### config.mk
export PLATFORM = asap7
export DESIGN_NAME = alu_share_sched
export DESIGN_NICKNAME = d
export VERILOG_FILES = /design/src/rtl/alu_pkg.sv /design/src/rtl/alu_op_decode.sv /design/src/rtl/alu_share_sched.sv
export SDC_FILE = /design/constraint.sdc
export NUM_CORES = 1
export LEC_CHECK = 0
export BUFFER_PORTS_ARGS = -buffer_cell BUFx3_ASAP7_75t_R
export CORE_MARGIN = 2.5
export CORE_UTILIZATION = 47
export CORNER = TC
export DETAILED_ROUTE_END_ITERATION = 10
export PLACE_DENSITY = 0.8
export SETUP_SLACK_MARGIN = 30.0
export SLEW_MARGIN = 10
export SYNTH_ARGS = -nofsm -noshare
export SYNTH_HDL_FRONTEND = slang
export SYNTH_SLANG_ARGS = --single-unit
### constraint.sdc
# times in ps, capacitances in fF
create_clock -name clk -period 504 [get_ports clk]
set_input_delay 126 -clock clk [delete_from_list [all_inputs] [get_ports clk]]
set_output_delay 126 -clock clk [all_outputs]
set_load 5 [all_outputs]
### src/rtl/alu_pkg.sv
`default_nettype none
// +----------------------------------------------------------------------------+
// | alu_pkg : ALU operation codes, alu_op encodings and branch funct3 codes    |
// | Rev 1.0                                                                    |
// +----------------------------------------------------------------------------+
package alu_pkg;

  localparam logic [3:0] ALU_AND  = 4'b0000;
  localparam logic [3:0] ALU_OR   = 4'b0001;
  localparam logic [3:0] ALU_ADD  = 4'b0010;
  localparam logic [3:0] ALU_XOR  = 4'b0011;
  localparam logic [3:0] ALU_SLL  = 4'b0100;
  localparam logic [3:0] ALU_SLT  = 4'b0101;
  localparam logic [3:0] ALU_SUB  = 4'b0110;
  localparam logic [3:0] ALU_SLTU = 4'b0111;
  localparam logic [3:0] ALU_SRL  = 4'b1000;
  localparam logic [3:0] ALU_SRA  = 4'b1001;

  localparam logic [1:0] ALUOP_R   = 2'b00;
  localparam logic [1:0] ALUOP_I   = 2'b01;
  localparam logic [1:0] ALUOP_ADD = 2'b10;
  localparam logic [1:0] ALUOP_BR  = 2'b11;

  localparam logic [2:0] F3_BEQ  = 3'b000;
  localparam logic [2:0] F3_BNE  = 3'b001;
  localparam logic [2:0] F3_BLT  = 3'b100;
  localparam logic [2:0] F3_BGE  = 3'b101;
  localparam logic [2:0] F3_BLTU = 3'b110;
  localparam logic [2:0] F3_BGEU = 3'b111;

  // Equality branches use the XOR zero flag; compares use the SLT/SLTU bit 0.
  function automatic logic branch_taken(input logic [2:0] f3, input logic zero,
                                        input logic res0);
    logic taken;
    taken = 1'b0;
    case (f3)
      F3_BEQ:  taken = zero;
      F3_BNE:  taken = ~zero;
      F3_BLT:  taken = res0;
      F3_BGE:  taken = ~res0;
      F3_BLTU: taken = res0;
      F3_BGEU: taken = ~res0;
      default: taken = 1'b0;
    endcase
    return taken;
  endfunction

endpackage
`default_nettype wire

### src/rtl/alu_op_decode.sv
`default_nettype none
// +----------------------------------------------------------------------------+
// | alu_op_decode : instruction + alu_op -> 4-bit ALU code and illegal flag    |
// | Rev 1.0                                                                    |
// +----------------------------------------------------------------------------+
module alu_op_decode
  import alu_pkg::*;
(
  input  logic [31:0] instr,
  input  logic [1:0]  alu_op,
  output logic [3:0]  code,
  output logic        illegal
);

  logic [2:0] funct3;
  logic       bit30;
  logic       unused_instr_bits;

  assign funct3            = instr[14:12];
  assign bit30             = instr[30];
  assign unused_instr_bits = ^{instr[31], instr[29:15], instr[11:0]};

  always_comb begin
    code    = ALU_ADD;
    illegal = 1'b0;
    case (alu_op)
      ALUOP_R: begin
        case ({funct3, bit30})
          4'b0000: code = ALU_ADD;
          4'b0001: code = ALU_SUB;
          4'b1000: code = ALU_XOR;
          4'b1100: code = ALU_OR;
          4'b1110: code = ALU_AND;
          4'b0010: code = ALU_SLL;
          4'b1010: code = ALU_SRL;
          4'b1011: code = ALU_SRA;
          4'b0100: code = ALU_SLT;
          4'b0110: code = ALU_SLTU;
          default: begin
            code    = ALU_ADD;
            illegal = 1'b1;
          end
        endcase
      end
      ALUOP_I: begin
        case (funct3)
          3'b000:  code = ALU_ADD;
          3'b100:  code = ALU_XOR;
          3'b110:  code = ALU_OR;
          3'b111:  code = ALU_AND;
          3'b001:  code = ALU_SLL;
          3'b101:  code = bit30 ? ALU_SRA : ALU_SRL;
          3'b010:  code = ALU_SLT;
          default: code = ALU_SLTU;
        endcase
      end
      ALUOP_ADD: code = ALU_ADD;
      default: begin
        case (funct3)
          3'b000, 3'b001: code = ALU_XOR;
          3'b100, 3'b101: code = ALU_SLT;
          3'b110, 3'b111: code = ALU_SLTU;
          default: begin
            code    = ALU_XOR;
            illegal = 1'b1;
          end
        endcase
      end
    endcase
  end

endmodule
`default_nettype wire

### src/rtl/alu_share_sched.sv
`default_nettype none
// +----------------------------------------------------------------------------+
// | alu_share_sched : 2-way round-robin scheduler for one shared ALU           |
// | Rev 1.0                                                                    |
// +----------------------------------------------------------------------------+
module alu_share_sched
  import alu_pkg::*;
#(
  parameter int W    = 32,
  parameter int NREQ = 2
) (
  input  logic                      clk,
  input  logic                      reset,
  input  logic [NREQ-1:0]           req_valid,
  output logic [NREQ-1:0]           req_ready,
  input  logic [NREQ-1:0][31:0]     req_instr,
  input  logic [NREQ-1:0][1:0]      req_alu_op,
  input  logic [NREQ-1:0][W-1:0]    req_a,
  input  logic [NREQ-1:0][W-1:0]    req_b,
  output logic [W-1:0]              alu_a,
  output logic [W-1:0]              alu_b,
  output logic [3:0]                alu_ctrl,
  input  logic [W-1:0]              alu_result,
  input  logic                      alu_zero,
  output logic [NREQ-1:0]           rsp_valid,
  input  logic [NREQ-1:0]           rsp_ready,
  output logic [NREQ-1:0][W-1:0]    rsp_result,
  output logic [NREQ-1:0]           rsp_taken,
  output logic [NREQ-1:0]           rsp_illegal
);

  logic [NREQ-1:0][3:0] dec_code;
  logic [NREQ-1:0]      dec_illegal;

  for (genvar g = 0; g < NREQ; g++) begin : g_dec
    alu_op_decode u_dec (
      .instr   (req_instr[g]),
      .alu_op  (req_alu_op[g]),
      .code    (dec_code[g]),
      .illegal (dec_illegal[g])
    );
  end

  logic            rr_ptr_q, rr_ptr_d;
  logic            iss_valid_q, iss_valid_d;
  logic            iss_id_q, iss_id_d;
  logic [3:0]      iss_code_q, iss_code_d;
  logic [W-1:0]    iss_a_q, iss_a_d;
  logic [W-1:0]    iss_b_q, iss_b_d;
  logic [2:0]      iss_f3_q, iss_f3_d;
  logic [1:0]      iss_op_q, iss_op_d;
  logic            iss_illegal_q, iss_illegal_d;

  logic [NREQ-1:0]        rsp_valid_q, rsp_valid_d;
  logic [NREQ-1:0][W-1:0] rsp_result_q, rsp_result_d;
  logic [NREQ-1:0]        rsp_taken_q, rsp_taken_d;
  logic [NREQ-1:0]        rsp_illegal_q, rsp_illegal_d;

  logic [NREQ-1:0] elig;
  logic            grant_vld;
  logic            grant_id;

  // The issue stage always drains into its (guaranteed free) response buffer,
  // so only the per-requester buffer and in-flight state gate eligibility.
  always_comb begin
    elig      = '0;
    grant_vld = 1'b0;
    grant_id  = 1'b0;
    req_ready = '0;
    for (int i = 0; i < NREQ; i++) begin
      elig[i] = ~reset & req_valid[i]
              & (~rsp_valid_q[i] | rsp_ready[i])
              & ~(iss_valid_q & (iss_id_q == 1'(i)));
    end
    grant_vld = |elig;
    grant_id  = (&elig) ? rr_ptr_q : elig[1];
    if (grant_vld) begin
      req_ready[grant_id] = 1'b1;
    end
  end

  always_comb begin
    rr_ptr_d      = rr_ptr_q;
    iss_valid_d   = grant_vld;
    iss_id_d      = iss_id_q;
    iss_code_d    = iss_code_q;
    iss_a_d       = iss_a_q;
    iss_b_d       = iss_b_q;
    iss_f3_d      = iss_f3_q;
    iss_op_d      = iss_op_q;
    iss_illegal_d = iss_illegal_q;
    if (grant_vld) begin
      rr_ptr_d      = ~grant_id;
      iss_id_d      = grant_id;
      iss_code_d    = dec_code[grant_id];
      iss_a_d       = req_a[grant_id];
      iss_b_d       = req_b[grant_id];
      iss_f3_d      = req_instr[grant_id][14:12];
      iss_op_d      = req_alu_op[grant_id];
      iss_illegal_d = dec_illegal[grant_id];
    end
  end

  always_comb begin
    rsp_result_d  = rsp_result_q;
    rsp_taken_d   = rsp_taken_q;
    rsp_illegal_d = rsp_illegal_q;
    rsp_valid_d   = rsp_valid_q & ~rsp_ready;
    for (int i = 0; i < NREQ; i++) begin
      if (iss_valid_q && (iss_id_q == 1'(i))) begin
        rsp_valid_d[i]   = 1'b1;
        rsp_result_d[i]  = alu_result;
        rsp_taken_d[i]   = (iss_op_q == ALUOP_BR)
                         ? branch_taken(iss_f3_q, alu_zero, alu_result[0]) : 1'b0;
        rsp_illegal_d[i] = iss_illegal_q;
      end
    end
  end

  always_ff @(posedge clk) begin
    if (reset) begin
      rr_ptr_q      <= 1'b0;
      iss_valid_q   <= 1'b0;
      iss_id_q      <= 1'b0;
      iss_code_q    <= ALU_ADD;
      iss_a_q       <= '0;
      iss_b_q       <= '0;
      iss_f3_q      <= '0;
      iss_op_q      <= ALUOP_R;
      iss_illegal_q <= 1'b0;
      rsp_valid_q   <= '0;
      rsp_result_q  <= '0;
      rsp_taken_q   <= '0;
      rsp_illegal_q <= '0;
    end else begin
      rr_ptr_q      <= rr_ptr_d;
      iss_valid_q   <= iss_valid_d;
      iss_id_q      <= iss_id_d;
      iss_code_q    <= iss_code_d;
      iss_a_q       <= iss_a_d;
      iss_b_q       <= iss_b_d;
      iss_f3_q      <= iss_f3_d;
      iss_op_q      <= iss_op_d;
      iss_illegal_q <= iss_illegal_d;
      rsp_valid_q   <= rsp_valid_d;
      rsp_result_q  <= rsp_result_d;
      rsp_taken_q   <= rsp_taken_d;
      rsp_illegal_q <= rsp_illegal_d;
    end
  end

  // Issue regs only load on grant, so the ALU inputs hold while idle.
  assign alu_a       = iss_a_q;
  assign alu_b       = iss_b_q;
  assign alu_ctrl    = iss_code_q;
  assign rsp_valid   = rsp_valid_q;
  assign rsp_result  = rsp_result_q;
  assign rsp_taken   = rsp_taken_q;
  assign rsp_illegal = rsp_illegal_q;

endmodule
`default_nettype wire

==> results.sh, run 1 <==
export IMPL_cts_sinks=147
export IMPL_hpwlAfterDp_um=2380
export IMPL_htree_levels=4
export IMPL_detail_route_antenna_nets=0
export IMPL_multiInputGateArea_um2=45.2
export IMPL_clock_latency_ps=85
export IMPL_ys_seq_elements=147
export IMPL_synth_simple_area_share_pct=12.9
export IMPL_status="completed"
export IMPL_rr_endpoint="alu_b[2]$_SDFFE_PP0P_"
export IMPL_wl_um=3080
export IMPL_crit_start="iss_valid_q$_SDFF_PP0_"
export IMPL_die_x_um=19.8
export IMPL_dieArea_um2=394
export IMPL_yosysTopAreaCell="DFFHQNx1"
export IMPL_arrival_ps=336
export IMPL_finalWeightedCongestion=0.558
export IMPL_hold_viol=0
export IMPL_end_kind="output pin"
export IMPL_synth_area_um2=104
export IMPL_io_pins=375
export IMPL_overflow=0
export IMPL_finalSetupViolCount=0
export IMPL_synth_area_leaders="DFFHQNx1 41%, INVx1 8.7%, OA211x2 8.0%"
export IMPL_grt_max_degree=76
export IMPL_postSynth_asyncResetShare_pct=0
export IMPL_worst_pin_slew_ps=192
export IMPL_path_max_fanout=30
export IMPL_startpoint_type="flip-flop"
export IMPL_synth_most_common_cell="INVx1"
export IMPL_cts_reportedPaths_clkPinSlew_ps=18
export IMPL_syn_instance_count=844
export IMPL_ys_seq_area_share_pct=41.4
export IMPL_syn_to_final_growth_pct=33.0
export IMPL_drc=0
export IMPL_row_count=54
export IMPL_drtIter0Drc=259
export IMPL_tns_ps=0
export IMPL_final_cell_area_um2=138
export IMPL_slew_viol_final=0
export IMPL_fmax_ghz=2.17
export IMPL_synth_fa_ha_area_share_pct=0
export IMPL_fin_crit_sh_pct=91.6
export IMPL_ir_worst_vdd_mv=3.32
export IMPL_fin_crit_ps=462
export IMPL_reg2reg_depth=6
export IMPL_cts_buffer_depth=2
export IMPL_syn_nets=1079
export IMPL_grt_pass1_vias=8124
export IMPL_track_usage_pct=9.17
export IMPL_insertedDiodeCount=0
export IMPL_ys_types=35
export IMPL_avgViaCountPerCell=6.94
export IMPL_r2r_start="iss_valid_q$_SDFF_PP0_"
export IMPL_maxSlewHeadroom_pct=40.2
export IMPL_synth_avg_cell_area_um2=0.123
export IMPL_synth_top_area_share_pct=41.4
export IMPL_numCtsBuffers=17
export IMPL_core_um2=216
export IMPL_p_leak_nw=134
export IMPL_port_buffers=318
export IMPL_ys_flop_type="DFFHQNx1"
export IMPL_cts_tree="done"
export IMPL_root_buffer="BUFx4"
export IMPL_die_h_um=19.8
export IMPL_rsz0062_at_grt="no"
export IMPL_synthXorXnorAreaFrac_pct=0.310
export IMPL_synth_comb_area_leader="compound AO/OA/AOI/OAI gates"
export IMPL_yosysWarnings=1
export IMPL_regToRegSetupSlack_ps=126
export IMPL_drive_gt1_share_pct=49.3
export IMPL_post_dp_cell_area_um2=130
export IMPL_routedWlPerCell_um=2.47
export IMPL_fin_skew_ps=6.21
export IMPL_criticalPathCategory="flip-flop to output pin"
export IMPL_synth_common_cells="207 x INVx1, 147 x DFFHQNx1, 73 x AO21x1"
export IMPL_cp_required_ps=378
export IMPL_drv_cap=0
export IMPL_synth_compound_area_share_pct=30.3
export IMPL_seqCellArea_um2=42.9
export IMPL_initial_core_util_pct=48.0
export IMPL_hp_class="flip-flop to flip-flop"
export IMPL_final_fill_count=1149
export IMPL_dr_total_vias=8630
export IMPL_powerDensity_nw_per_um2=7570
export IMPL_grt_pass1_wl_um=4520
export IMPL_nets=1358
export IMPL_dr_pass1_iters=4
export IMPL_setup_worst_path_end="req_ready[0]"
[critical path, stage by stage (launching register included)]
cell and delay (ps):
DFFHQNx2 78, BUFx4f 44, OA211x2 53, NAND3x1 30, INVx2 12, BUFx3 25
[worst min path at each step]
stage	end	from	cells after the start	slack, ps
2_1_floorplan	rsp_taken[0]$_SDFFE_PP0P_	rsp_taken[0]$_SDFFE_PP0P_	2	64
3_3_place_gp	alu_b[14]$_SDFFE_PP0P_	alu_b[14]$_SDFFE_PP0P_	2	66
3_5_place_dp	rsp_taken[0]$_SDFFE_PP0P_	rsp_taken[0]$_SDFFE_PP0P_	2	66
4_1_cts	rsp_taken[1]$_SDFFE_PP0P_	iss_op_q[0]$_SDFFE_PP0P_	2	63
5_1_grt	rsp_valid[0]$_SDFF_PP0_	rsp_ready[0]	3	64
6_report	rsp_taken[0]$_SDFFE_PP0P_	iss_op_q[0]$_SDFFE_PP0P_	2	64
[power by group]
part           total, W  switching, W  internal, W
clock network  0.000382      0.000166     0.000215
logic          0.000263      0.000140     0.000123
registers      0.000398     0.0000120     0.000386
total           0.00104      0.000318     0.000724
[logic make-up after synthesis]
group           after synthesis
simple gates                142
compound gates              268
xor+xnor                      2
buf+inv                     285
flops                       147
[placed cells by master (no fill, tap or decap), types with 2 or more instances in the layout]
cell type	n
AND3x1	3
NAND2x1	6
OR4x1	6
BUFx6f	3
NOR2x1	18
CKINVDCx5p33	5
OR3x1	35
AO22x2	30
AO21x1	73
OA21x2	34
BUFx3	331
AO222x2	2
OA211x2	71
XOR2x2	2
INVx2	2
OAI22x1	30
AND2x2	29
OR2x2	4
DFFHQNx1	145
INVx1	206
INVx3	2
AO221x1	3
BUFx24	3
INVx5	2
AND4x1	37
OAI21x1	2
CKINVDCx6p67	3
BUFx10	16
OA222x2	11
AO32x1	6
AOI21x1	3
DFFHQNx2	2
[state kept, by name, summed over array words and instances (netlist names)]
name	flops
rsp_illegal	2
alu_b	32
iss_f3_q	3
iss_valid_q	1
iss_op_q	2
rsp_valid	2
iss_id_q	1
rsp_taken	2
alu_a	32
rr_ptr_q	1
rsp_result	64
iss_illegal_q	1
alu_ctrl	4
[through the flow]
stage	std cells	utilization (%)	power (W)	hold WS, ps	worst slack [ps]
CTS	1243	63.8	0.00105	63.1	32.4
floorplan	844	-	0.000591	64.3	107
global placement	1211	60.2	0.000672	66.1	85.6
global route	1244	63.9	0.00107	63.6	31.1
detailed placement	1211	60.2	0.000673	66.0	85.6
finish	1244	63.9	0.00104	64.4	42.5
[repair_timing]
action	4_1_cts	5_1_grt
hold endpoints to repair	0	0
hold buffers	0	0
setup buffers	0	1
endpoints found under the setup margin	2	2
resized for setup	3	0
[area by class of cell]
type | instances | share of cell area [%]
Sequential cell | 147 | 31.1
Timing Repair Buffer | 335 | 21.4
Clock buffer | 20 | 3.40
Tap cell | 108 | 2.29
Clock inverter | 12 | 2.24
Multi-Input combinational cell | 412 | 32.8
Inverter | 210 | 6.75
[routing by layer]
metal  vias to the layer above  global-route usage [%]  wire (um)
M2                        4414                    18.2       1040
M5                           2                    6.30        362
M7                           -                       0          0
M1                        3404                       -          -
M3                         631                    14.0       1130
M6                           0                       0          0
M4                         179                    7.78        548
No activity file was read; power rests on OpenSTA's default activity.
==> run 2: changes to the inputs <==
--- a/config.mk
+++ b/config.mk
@@ -6,7 +6,7 @@
 export NUM_CORES = 1
 export LEC_CHECK = 0
 export BUFFER_PORTS_ARGS = -buffer_cell BUFx3_ASAP7_75t_R
-export CORE_MARGIN = 2.5
+export CORE_MARGIN = 1.2
 export CORE_UTILIZATION = 47
 export CORNER = TC
 export DETAILED_ROUTE_END_ITERATION = 10
==> results.sh, run 2 (same netlist as run 1, synthesis figures left out) <==
export IMPL_status="completed"
export IMPL_rr_endpoint="alu_b[21]$_SDFFE_PP0P_"
export IMPL_finalSetupViolCount=0
export IMPL_row_count=54
export IMPL_rsz0062_at_grt="no"
export IMPL_core_um2=216
export IMPL_detail_route_antenna_nets=0
export IMPL_reg2reg_depth=5
export IMPL_grt_max_degree=74
export IMPL_largest_reg_flops=64
export IMPL_max_stage_delay_ps=75
export IMPL_final_cell_mix="333 x BUFx3, 206 x INVx1, 145 x DFFHQNx1"
export IMPL_numCtsBuffers=17
export IMPL_min_to="rsp_taken[0]$_SDFFE_PP0P_"
export IMPL_htree_levels=4
export IMPL_p_leak_nw=134
export IMPL_syn_to_final_growth_pct=31.8
export IMPL_dr_total_vias=8615
export IMPL_startpoint_type="flip-flop"
export IMPL_nets=1360
export IMPL_die_x_um=17.2
export IMPL_fin_crit_ps=454
export IMPL_hpwlAfterDp_um=2010
export IMPL_drtIter0Drc=227
export IMPL_m2Wirelength_um=974
export IMPL_hp_class="flip-flop to flip-flop"
export IMPL_final_cell_area_um2=137
export IMPL_drive_gt1_share_pct=49.4
export IMPL_r2r_start="iss_valid_q$_SDFF_PP0_"
export IMPL_design_power_total_w=0.00103
export IMPL_grt_pass1_wl_um=4180
export IMPL_powerDensity_nw_per_um2=7540
export IMPL_detailedPlace_worstSlack_ps=73.4
export IMPL_wl_m4_um=373
export IMPL_top_layer_used="M5"
export IMPL_fmax_ghz=2.20
export IMPL_arrival_ps=328
export IMPL_root_buffer="BUFx4"
export IMPL_end_kind="output pin"
export IMPL_crit_chain="INVx5 > AO221x1 > NAND3x2 > INVx2 > BUFx3"
export IMPL_dieArea_um2=297
export IMPL_cp_top_family="buffers and inverters"
export IMPL_final_core_util_pct=63.3
export IMPL_tns_ps=0
export IMPL_dr_pass1_iters=4
export IMPL_cts_sinks=147
export IMPL_wl_um=2700
export IMPL_grt_pass1_vias=8171
export IMPL_regToRegSetupSlack_ps=140
export IMPL_path_max_fanout=36
export IMPL_fin_skew_ps=6.83
export IMPL_post_dp_cell_area_um2=130
export IMPL_ir_worst_vdd_mv=2.95
export IMPL_cp_num_buf_inv=3
export IMPL_clock_latency_ps=85
export IMPL_die_h_um=17.2
export IMPL_hold_depth=2
export IMPL_port_buffers=318
export IMPL_insertedDiodeCount=0
export IMPL_hold_viol=0
export IMPL_fin_crit_sh_pct=90.1
export IMPL_cts_buffer_depth=2
export IMPL_finalWeightedCongestion=0.571
export IMPL_crit_start="iss_valid_q$_SDFF_PP0_"
export IMPL_worst_pin_slew_ps=159
export IMPL_io_pins=375
export IMPL_track_usage_pct=10.8
export IMPL_cts_tree="done"
export IMPL_cp_required_ps=378
export IMPL_slowest_stage="DFFHQNx2"
export IMPL_maxSlewHeadroom_pct=50.3
export IMPL_criticalPathCategory="flip-flop to output pin"
export IMPL_routedWlPerCell_um=2.17
export IMPL_overflow=0
export IMPL_initial_core_util_pct=48.0
export IMPL_drc=0
export IMPL_worst_slack_ps=49.7
export IMPL_min_from="iss_op_q[0]$_SDFFE_PP0P_"
export IMPL_layout_cells_most_common="BUFx3"
export IMPL_wl_m3_um=1140
export IMPL_cts_reportedPaths_clkPinSlew_ps=17
export IMPL_drv_cap=0
export IMPL_avgViaCountPerCell=6.91
export IMPL_slew_viol_final=0
run 2: cell count changes in the layout (fill, tap and decap cells not counted), moves of 2 or more:
cell / delta
CKINVDCx5p33: -4
CKINVDCx6p67: -2
BUFx3: +2
BUFx10: +2
INVx6: +5
run 2: worst max-delay path by stage:
stage | endpoint | cells after the start
floorplan | req_ready[0] | 5
global placement | req_ready[1] | 5
detailed placement | req_ready[1] | 5
CTS | req_ready[1] | 4
global route | req_ready[1] | 5
finish | req_ready[1] | 5
run 2: worst reg2reg max path, stage delays in order, from the launching register on:
cell and delay, ps:
DFFHQNx2 78, OA221x2 74, OR2x2 60, NOR2x1 63, BUFx6f 43, AO22x2 33
run 2: metrics by stage:
stage	instances	hold WS (ps)
6_report	1246	64.3
5_1_grt	1246	66.1
4_1_cts	1246	65.0
2_1_floorplan	844	64.3
3_5_place_dp	1212	65.9
3_3_place_gp	1212	66.1
run 2: final cells by class:
class                      instances  area, um^2
fill                            1202        79.2
timing repair buffer             337        29.7
multi-input combinational        412        45.2
sequential                       147        42.9
clock buffer                      21        4.65
tap                              108        3.15
inverter                         210        9.30
clock inverter                    11        1.66
run 2: repair_timing:
| action | 4_1_cts | 5_1_grt |
|---|---|---|
| gates resized for setup | 2 | 0 |
| setup buffers | 2 | 0 |
| hold buffers | 0 | 0 |
| setup endpoints to repair | 2 | 0 |
run 2: power by group:
group          total [W]  leakage, nW  switching, W  internal [W]
clock network   0.000369         8.67      0.000160      0.000210
logic           0.000262         92.4      0.000139      0.000123
registers       0.000398         33.0     0.0000122      0.000386
total            0.00103          134      0.000311      0.000719
run 2: metal layers:
metal | vias to the layer above | track usage (%)
M3 | 632 | 18.8
M1 | 3409 | -
M2 | 4371 | 23.1
M6 | 0 | 0
M7 | - | 0
M5 | 0 | 5.44
M4 | 203 | 6.21
==> run 3: changes to the inputs <==
--- a/config.mk
+++ b/config.mk
@@ -6,11 +6,13 @@
 export NUM_CORES = 1
 export LEC_CHECK = 0
 export BUFFER_PORTS_ARGS = -buffer_cell BUFx3_ASAP7_75t_R
+export CELL_PAD_IN_SITES_DETAIL_PLACEMENT = 2
+export CELL_PAD_IN_SITES_GLOBAL_PLACEMENT = 2
 export CORE_MARGIN = 1.2
-export CORE_UTILIZATION = 47
+export CORE_UTILIZATION = 31
 export CORNER = TC
 export DETAILED_ROUTE_END_ITERATION = 10
-export PLACE_DENSITY = 0.8
+export PLACE_DENSITY = 0.9
 export SETUP_SLACK_MARGIN = 30.0
 export SLEW_MARGIN = 10
 export SYNTH_ARGS = -nofsm -noshare
==> constraint.sdc (replaced) <==
# times in ps, capacitances in fF
create_clock -name clk -period 530 [get_ports clk]
set_input_delay 132.5 -clock clk [delete_from_list [all_inputs] [get_ports clk]]
set_output_delay 132.5 -clock clk [all_outputs]
set_load 5 [all_outputs]
==> results.sh, run 3 (same netlist as run 1, synthesis figures left out) <==
export IMPL_hold_buffers=0
export IMPL_maxSlewHeadroom_pct=15.0
export IMPL_arrival_ps=343
export IMPL_cp_required_ps=398
export IMPL_min_from="alu_b[22]$_SDFFE_PP0P_"
export IMPL_grt_max_degree=113
export IMPL_dp_cells=1235
export IMPL_initial_core_util_pct=31.5
export IMPL_core_um2=329
export IMPL_seq_power_share_pct=40.0
export IMPL_avgViaCountPerCell=7.00
export IMPL_grt_pass1_wl_um=4920
export IMPL_clkPwrFrac_pct=33.4
export IMPL_cts_resized_gates=0
export IMPL_final_cells=1267
export IMPL_dieArea_um2=428
export IMPL_status="completed"
export IMPL_cts_sinks=147
export IMPL_finalWeightedCongestion=0.561
export IMPL_rr_endpoint="alu_b[1]$_SDFFE_PP0P_"
export IMPL_rsz0062_at_grt="no"
export IMPL_end_kind="output pin"
export IMPL_hpwlAfterDp_um=2460
export IMPL_numCtsBuffers=17
export IMPL_reg2reg_depth=6
export IMPL_cts_tree="done"
export IMPL_fin_crit_sh_pct=89.7
export IMPL_drive_gt1_share_pct=49.1
export IMPL_switching_share_pct=31.1
export IMPL_criticalPathCategory="flip-flop to output pin"
export IMPL_p_leak_nw=132
export IMPL_detailedPlace_worstSlack_ps=90.9
export IMPL_regToRegSetupSlack_ps=144
export IMPL_io_pins=375
export IMPL_dr_pass1_iters=4
export IMPL_largest_reg_flops=64
export IMPL_intPower_w=0.000652
export IMPL_r2r_start="iss_valid_q$_SDFF_PP0_"
export IMPL_fin_crit_ps=475
export IMPL_track_usage_pct=9.09
export IMPL_detail_route_antenna_nets=0
export IMPL_hp_class="flip-flop to flip-flop"
export IMPL_overflow=0
export IMPL_syn_to_final_growth_pct=31.3
export IMPL_root_buffer="BUFx4"
export IMPL_cts_reportedPaths_clkPinSlew_ps=18
export IMPL_postCtsSetupBuffers=0
export IMPL_fin_skew_ps=6.12
export IMPL_power_switching_w=0.000294
export IMPL_fmax_ghz=2.10
export IMPL_drtIter0Drc=135
export IMPL_htree_levels=4
export IMPL_wl_um=3290
export IMPL_slew_viol_final=0
export IMPL_clock_latency_ps=84
export IMPL_drc=0
export IMPL_cts_buffer_depth=2
export IMPL_dr_total_vias=8868
export IMPL_ir_worst_vdd_mv=2.37
export IMPL_port_buffers=318
export IMPL_row_count=67
export IMPL_finalSetupViolCount=0
export IMPL_worst_pin_slew_ps=272
export IMPL_die_h_um=20.7
export IMPL_die_x_um=20.7
export IMPL_worst_slack_ps=54.6
export IMPL_grt_pass1_vias=8900
export IMPL_path_max_fanout=35
export IMPL_p_comb_share_pct=26.6
export IMPL_min_to="alu_b[22]$_SDFFE_PP0P_"
export IMPL_startpoint_type="flip-flop"
export IMPL_routedWlPerCell_um=2.60
export IMPL_hold_depth=2
export IMPL_nets=1355
export IMPL_holdWs_ps=66.4
export IMPL_drv_cap=0
export IMPL_final_cell_mix="329 x BUFx3, 206 x INVx1, 146 x DFFHQNx1"
export IMPL_insertedDiodeCount=0
export IMPL_powerDensity_nw_per_um2=6960
export IMPL_layout_cells_most_common="BUFx3"
export IMPL_tns_ps=0
export IMPL_hold_viol=0
run 3: power groups by stage:
stage               Combinational [W]  Clock (W)  Sequential, W
finish                       0.000252   0.000316       0.000379
global route                 0.000263   0.000331       0.000379
CTS                          0.000254   0.000321       0.000379
detailed placement           0.000253          0       0.000390
global placement             0.000250          0       0.000389
floorplan                    0.000174          0       0.000388
run 3: final cells by class:
| cell class | instances | area [um^2] |
|---|---|---|
| Multi-Input combinational cell | 412 | 45.2 |
| Clock inverter | 12 | 1.56 |
| Inverter | 210 | 9.29 |
| Tap cell | 134 | 3.91 |
| Timing Repair Buffer | 332 | 29.2 |
| Sequential cell | 147 | 42.9 |
| Clock buffer | 20 | 3.99 |
| Fill cell | 2087 | 193 |
run 3: worst max path at each step:
| stage | startpoint | to | slack (ps) |
|---|---|---|---|
| after floorplan | reset | req_ready[0] | 120 |
| after CTS | iss_valid_q$_SDFF_PP0_ | req_ready[0] | 50 |
| after global routing | iss_valid_q$_SDFF_PP0_ | req_ready[0] | 35 |
| after global placement | reset | req_ready[0] | 93 |
| after detailed placement | reset | req_ready[0] | 91 |
| final | iss_valid_q$_SDFF_PP0_ | req_ready[0] | 55 |
run 3: through the flow:
step	util, %	power (W)	cell area [um^2]
after floorplan	-	0.000562	104
after global placement	39.6	0.000640	130
after detailed placement	39.6	0.000643	130
after CTS	41.3	0.000954	136
after global routing	41.3	0.000973	136
final	41.3	0.000946	136
run 3: critical path, cell delays in order (launching register included):
cell and delay [ps]:
DFFHQNx1 68, BUFx3 57, OA211x2 61, NAND3x1 29, INVx2 13, BUFx3 25
run 3: layer usage:
metal / routed length, um / vias to the layer above / global-route usage, %
M1: - / 3398 / -
M2: 1210 / 4748 / 18.3
M3: 1410 / 524 / 16.5
M4: 405 / 198 / 5.63
M5: 264 / 0 / 4.59
M6: 0 / 0 / 0
M7: 0 / - / 0
